<file path="src/rtl/fmr_scrub_ctrl.sv">
// fmr_scrub_ctrl: sticky redundant-pair mismatch flags with a
// round-robin report/clear scan engine and saturating error count.
module fmr_scrub_ctrl #(
  parameter int N      = 8,
  parameter int CNT_W  = 8,
  parameter int THRESH = 4,
  localparam int PW    = (N > 1) ? $clog2(N) : 1
) (
  input  logic             clk,
  input  logic             rst_n,
  input  logic [N-1:0]     x,
  input  logic [N-1:0]     z,
  input  logic             en,
  input  logic             rpt_ready,
  input  logic             cnt_clr,
  output logic [N-1:0]     flags,
  output logic             rpt_valid,
  output logic [PW-1:0]    rpt_idx,
  output logic [CNT_W-1:0] err_cnt,
  output logic             fault
);

  typedef enum logic [1:0] {
    SCAN,
    REPORT,
    CLEAR
  } state_t;

  localparam logic [CNT_W-1:0] CMAX  = {CNT_W{1'b1}};
  localparam logic [CNT_W-1:0] TH    = CNT_W'(THRESH);
  localparam logic [PW-1:0]    PLAST = PW'(N - 1);

  state_t           state;
  state_t           state_n;
  logic [PW-1:0]    ptr;
  logic [PW-1:0]    ptr_n;
  logic [PW-1:0]    ptr_inc;
  logic [PW-1:0]    idx_n;
  logic             valid_n;
  logic [N-1:0]     clr_vec;
  logic [N-1:0]     flags_n;
  logic [CNT_W-1:0] cnt_n;
  logic             fault_n;

  assign ptr_inc = (ptr == PLAST) ? '0 : ptr + PW'(1);

  // Scan FSM next state, pointer, report outputs and clear strobe.
  always_comb begin
    state_n = state;
    ptr_n   = ptr;
    valid_n = rpt_valid;
    idx_n   = rpt_idx;
    clr_vec = '0;
    unique case (state)
      SCAN: begin
        if (en) begin
          if (flags[ptr]) begin
            state_n = REPORT;
            valid_n = 1'b1;
            idx_n   = ptr;
          end else begin
            ptr_n = ptr_inc;
          end
        end
      end
      REPORT: begin
        if (rpt_ready) begin
          state_n = CLEAR;
          valid_n = 1'b0;
        end
      end
      CLEAR: begin
        clr_vec[ptr] = 1'b1;
        ptr_n        = ptr_inc;
        state_n      = SCAN;
      end
      default: state_n = SCAN;
    endcase
  end

  // Flag update (set beats clear), counter and sticky fault.
  always_comb begin
    flags_n = (flags & ~clr_vec) | (x ^ z);
    cnt_n   = err_cnt;
    fault_n = fault | (err_cnt >= TH);
    if (cnt_clr) begin
      cnt_n   = '0;
      fault_n = 1'b0;
    end else if (state == CLEAR && err_cnt != CMAX) begin
      cnt_n = err_cnt + CNT_W'(1);
    end
  end

  // State and output registers.
  always_ff @(posedge clk or negedge rst_n) begin
    if (!rst_n) begin
      state     <= SCAN;
      ptr       <= '0;
      flags     <= '0;
      rpt_valid <= 1'b0;
      rpt_idx   <= '0;
      err_cnt   <= '0;
      fault     <= 1'b0;
    end else begin
      state     <= state_n;
      ptr       <= ptr_n;
      flags     <= flags_n;
      rpt_valid <= valid_n;
      rpt_idx   <= idx_n;
      err_cnt   <= cnt_n;
      fault     <= fault_n;
    end
  end

endmodule

</file>
<file path="config.mk">
export PLATFORM = asap7
export DESIGN_NAME = fmr_scrub_ctrl
export DESIGN_NICKNAME = d
export VERILOG_FILES = /design/src/rtl/fmr_scrub_ctrl.sv
export SDC_FILE = /design/constraint.sdc
export NUM_CORES = 1
export LEC_CHECK = 0
export ABC_AREA = 1
export BUFFER_PORTS_ARGS = -buffer_cell BUFx2_ASAP7_75t_R
export CELL_PAD_IN_SITES_DETAIL_PLACEMENT = 0
export CELL_PAD_IN_SITES_GLOBAL_PLACEMENT = 1
export CORE_AREA = 1 1 10.1 8.1
export CORNER = BC
export CTS_CLUSTER_SIZE = 30
export DETAILED_ROUTE_END_ITERATION = 8
export DIE_AREA = 0 0 11.1 9.1
export MAX_ROUTING_LAYER = M5
export PLACE_DENSITY = 0.81
export SLEW_MARGIN = 20
export SYNTH_ARGS = -nofsm -noshare
export SYNTH_HDL_FRONTEND = slang
export SYNTH_SLANG_ARGS = --single-unit
</file>
<file path="constraint.sdc">
# times in ps, capacitances in fF
create_clock -name clk -period 230 [get_ports clk]
set_input_delay 23 -clock clk [delete_from_list [all_inputs] [get_ports clk]]
set_output_delay 23 -clock clk [all_outputs]
set_load 10 [all_outputs]
</file>
==> results of run 1 <==
synthesized netlist by cell type, drive strengths merged:
master,number
AND2,3
AND4,1
NAND3,3
DFFASRHQN,26
NOR2,24
XNOR2,8
AO21,14
INV,37
AND3,7
OAI21,14
TIEHI,1
NAND2,30
BUF,6
XOR2,2
AOI21,17
OA21,1
OR5,1
state kept, by name, summed over array words and instances, names as in the netlist:
register and flops:
flags 8, ptr 3, fault 1, err_cnt 8, rpt_idx 3, rpt_valid 1, state 2
where the power goes:
| part | switching (mW) | leakage [nW] | internal, mW |
|---|---|---|---|
| Sequential | 0.0321 | 2.94 | 0.176 |
| Combinational | 0.347 | 13.6 | 0.170 |
| Clock | 0.0502 | 0.130 | 0.0180 |
layout make-up:
class / count / area (um^2) / area share
clock buffer: 3 / 0.219 / 0.00691
inverter: 37 / 1.79 / 0.0567
timing repair buffer: 51 / 3.75 / 0.118
multi-input combinational: 125 / 13.4 / 0.423
sequential: 26 / 9.86 / 0.312
tie: 26 / 1.14 / 0.0359
tap: 52 / 1.52 / 0.0479
worst max-delay path, delay by kind of cell, from the launching register on:
| family | cells | cell delay [ps] |
|---|---|---|
| AOI/OAI and AO/OA | 2 | 23 |
| DFF | 1 | 44 |
| buffers and inverters | 2 | 48 |
| and+or+nand+nor | 5 | 70 |
per-stage QoR:
stage                     setup WS, ps  power, mW  cell area, um^2  utilization
after floorplan                   46.5      0.697             27.0            -
after global routing              19.2      0.825             31.6        0.497
after CTS                         27.6      0.796             31.3        0.491
after global placement            36.0      0.727             30.8        0.484
after detailed placement          32.6      0.729             30.8        0.484
final                             27.8      0.794             31.6        0.497
worst min path at each step:
stage | to | slack, ps
after floorplan | err_cnt[0] | 6
after global placement | state[0] | 33
after detailed placement | state[0] | 33
after CTS | state[0] | 0.4
after global routing | flags[6] | 0.002
final | flags[3] | 2
kinds of logic (layout without fill, tap and decap cells):
kind of cell / count (synthesis) / count (layout)
XOR/XNOR: 10 / 10
flip-flops: 26 / 26
AND/OR/NAND/NOR: 69 / 69
AO/OA/AOI/OAI: 46 / 46
other: 1 / 26
buffers and inverters: 43 / 91
metal layers:
metal	up-vias	track usage	wire length [um]
M5	0	0.0210	28
M2	973	0.133	184
M3	88	0.103	199
M4	28	0.0183	33
M6	0	-	0
M1	722	-	-
M7	-	-	0
repair_timing:
item,4_1_cts,5_1_grt
endpoints found under the hold margin,29,4
hold buffers,3,5
setup buffers,0,0
==> results.cfg, run 1 <==
[timing]
hold_viol_final = 0
drv_slew = 0
rsz0062_at_grt = no
finalSetupViolations = 0
worst_slew_pin_slew_ps = 87.0
period_share = 0.879
fmax_ghz = 4.95
period_minus_slack_ps = 202
slew-limit-headroom = 0.728
whs_ps = 1.87
fin_setup_tns_ps = 0
clock_skew_ps = 4.07

[setup_path]
crit_chain = BUFx3 > INVx3 > NOR2x1 > OAI21x1 > AOI21x1 > NOR2x1 > NOR2x1 > NAND2x1 > NAND2x2
r2r_end = rpt_idx[1]
crit_slowest_cell = DFFASRHQNx1
worstSetupEndpointType = flip-flop
startpoint = ptr[0]
path_common_cell = NOR2x1
required_ps = 255
critPathArrivalTime_ps = 227
critical-path-max-stage-delay_ps = 44
cp_max_fo = 13
endpoint = rpt_idx[1]
r2r_slack_ps = 28
crit_type = reg2reg
reg2reg_depth = 9
cp-start-kind = flip-flop
reg2reg_from = ptr[0]

[drt]
first_pass_iters = 3
ant_nets = 0
wl_um = 446
drtIter0Drc = 60
vias_per_cell = 5.66
num_vias = 1811
wire_per_inst_um = 1.39
drc = 0

[layout]
final_cell_mix = 52 x BUFx2, 27 x INVx1, 26 x DFFASRHQNx1, 26 x TIEHIx1, 24 x NAND2x1
num-fill-cells = 383
mostFrequentLayoutCell = BUFx2
area_delta_synth_final_pct = 22.2
finalNonFillerCells = 320
antennaDiodeCount = 0
drive_gt1_frac = 0.325
finalNetCount = 291

[clocking]
cts_max_path_buffers = 2
clock-sinks = 26
worstSkewPairLatency_ps = 38
cts-root-buf = BUFx2
cts_made_buffers = 3
cts_tree = done
ctsResizeCount = 0
cts_max_level = 1
clk_pin_slew_ps = 32

[yosys]
synth_comb_area_leader = simple AND/OR/NAND/NOR gates
ys_ff_latch = 26
synth_area_per_cell_um2 = 0.133
ys_warn_count = 1
yosysTopAreaCell = DFFASRHQNx1
yosys.area_share.xor_xnor = 0.0619
synth_cell_types = 25
synth-seq-area-share = 0.381
synth_compound_area_frac = 0.191
syn_inst = 195
yosys.area_share.simple = 0.264
synthTopCellsByArea = DFFASRHQNx1 38%, NAND2x1 8.1%, AOI21x1 7.7%
synth_fa_ha_area_frac = 0
synth_top_area_share = 0.381
synth_area_um2 = 25.9

[placement]
io_buffer_count = 41
placed_cells = 309
gp_congestion = 0.586
hpwl_um = 354

[floorplanning]
rows = 26
io_pins = 42
die_w_um = 11.1
die_h_um = 9.10
fp.coreArea_um2 = 63.7
dieArea_um2 = 101
start_util = 0.407

[grt]
grt_use_total = 0.0731
grt_pass1_wl_um = 725
grt_max_degree = 27
grt-ovfl-total = 0
grt_pass1_vias = 1637

[min_path]
min_from = z[3]
hold_path_depth = 3
hp-class = in2reg

[power]
p_leak_nw = 16.7
power.density_nw_per_um2 = 25100
ir_drop_mv = 7.16

[status]
status = finished clean

[run]
cap_violations = 0
(Power assumes the default switching activity.)
==> run 2, diff against run 1 <==
CELL_PAD_IN_SITES_GLOBAL_PLACEMENT = 2   (was 1)
CORE_AREA = 1 1 10.9 8.7   (was 1 1 10.1 8.1)
DIE_AREA = 0 0 11.9 9.7   (was 0 0 11.1 9.1)
PLACE_DENSITY = 0.83   (was 0.81)
==> run 2 against run 1 <==
Maximum frequency is 1.7% lower. First-iteration DRC count is 72% lower. Total power is 1.9% higher. Worst setup slack worse by 3.6 ps. Clock skew hardly changed. Cell area is 3.4% higher. Hold slack better by 0.43 ps.
==> results.cfg, run 2 (synthesis gave the netlist of run 1 again) <==
[status]
status = finished clean

[setup_path]
crit_type = reg2reg
worstSetupEndpointType = flip-flop
cp-start-kind = flip-flop
critPathArrivalTime_ps = 231
required_ps = 256
cp_max_fo = 13

[drt]
wl_m4_um = 29
wl_m3_um = 219
wl_m2_um = 211
first_pass_iters = 2
top_layer_used = M5
drtIter0Drc = 17
drc = 0
wl_um = 482
ant_nets = 0
num_vias = 1852
vias_per_cell = 5.50
wire_per_inst_um = 1.43

[layout]
drive_gt1_frac = 0.356
area_delta_synth_final_pct = 26.3
fin_util = 0.440
fin_area_um2 = 32.7
top_regs = err_cnt: 8 flops, flags: 8 flops
finalNonFillerCells = 337
final_cell_mix = 64 x BUFx2, 27 x INVx1, 26 x DFFASRHQNx1, 26 x TIEHIx1, 24 x NAND2x1
antennaDiodeCount = 0
mostFrequentLayoutCell = BUFx2
num-fill-cells = 451
multi_input_area_um2 = 13.4
regArea_um2 = 9.86
finalNetCount = 303

[timing]
fin_setup_tns_ps = 0
period_share = 0.895
slew-limit-headroom = 0.730
rsz0062_at_grt = no
hold_viol_final = 0
worst_slew_pin_slew_ps = 86.5
postLayoutSetupSlackWorst_ps = 24.2
period_minus_slack_ps = 206
fmax_ghz = 4.86
whs_ps = 2.30
finalSetupViolations = 0
drv_slew = 0
clock_skew_ps = 4.05

[clocking]
clock-sinks = 26
cts_max_path_buffers = 2
cts_setup_buffers = 0
hold_buffers = 4
cts_max_level = 1
clk_pin_slew_ps = 35
cts_made_buffers = 3
ctsResizeCount = 0
cts_tree = done
worstSkewPairLatency_ps = 39
cts-root-buf = BUFx2

[min_path]
hp-class = in2async

[power]
ir_drop_mv = 8.50
power.density_nw_per_um2 = 24700
power.total_uw = 809
p_leak_nw = 17.3

[grt]
grt_pass1_wl_um = 796
grt_max_degree = 27
grt-ovfl-total = 0
grt_use_total = 0.0690
grt_pass1_vias = 1687

[floorplanning]
fp.coreArea_um2 = 74.3
dieArea_um2 = 115
rows = 28
io_pins = 42
start_util = 0.349
die_h_um = 9.70
die_w_um = 11.9

[placement]
dpl_cell_area_um2 = 31.0
gp_congestion = 0.577
post-place-ws_ps = 31.8
hpwl_um = 378
placed_cells = 313
io_buffer_count = 41

[run]
cap_violations = 0
==> run 2: cell count changes in the layout (fill, tap and decap cells not counted) <==
| cell | change |
|---|---|
| BUFx2 | +12 |
| INVx3 | +1 |
==> run 2: critical path, cell delays in order, from the launching register on <==
cell and delay, ps:
DFFASRHQNx1 45, BUFx3 28, INVx3 19, NOR2x1 13, OAI21x1 9, AOI21x1 15, NOR2x1 18, NOR2x1 18
NAND2x1 13, NAND2x2 10
==> run 2: path summary, 6_finish.rpt <==
path	cells after the start	slack, ps	to	startpoint
setup reg to reg	9	24	rpt_idx[1]	ptr[0]
max in group asynchronous	2	205	flags[0]	rst_n
min in group clk	3	3	err_cnt[7]	cnt_clr
hold / removal	2	2	rpt_valid	rst_n
setup / recovery	9	24	rpt_idx[1]	ptr[0]
hold reg to reg	1	39	rpt_valid	rpt_valid
==> run 2: metal layers <==
layer  vias up  global-route usage
M4          30              0.0156
M3          77              0.0892
M5           0              0.0195
M1         747                   -
M6           0                   -
M7           -                   -
M2         998               0.138
==> run 2: final cells by class <==
class                   instances  area share
inverters                      37      0.0548
well taps                      56      0.0499
flip-flops and latches         26       0.301
clock buffers                   3     0.00669
multi-input cells             125       0.409
clock inverters                 1     0.00223
tie cells                      26      0.0348
repair buffers                 63       0.141
==> run 2: report_power, final <==
group | switching [mW] | internal [mW]
Sequential | 0.0334 | 0.176
Clock | 0.0555 | 0.0207
Combinational | 0.347 | 0.176
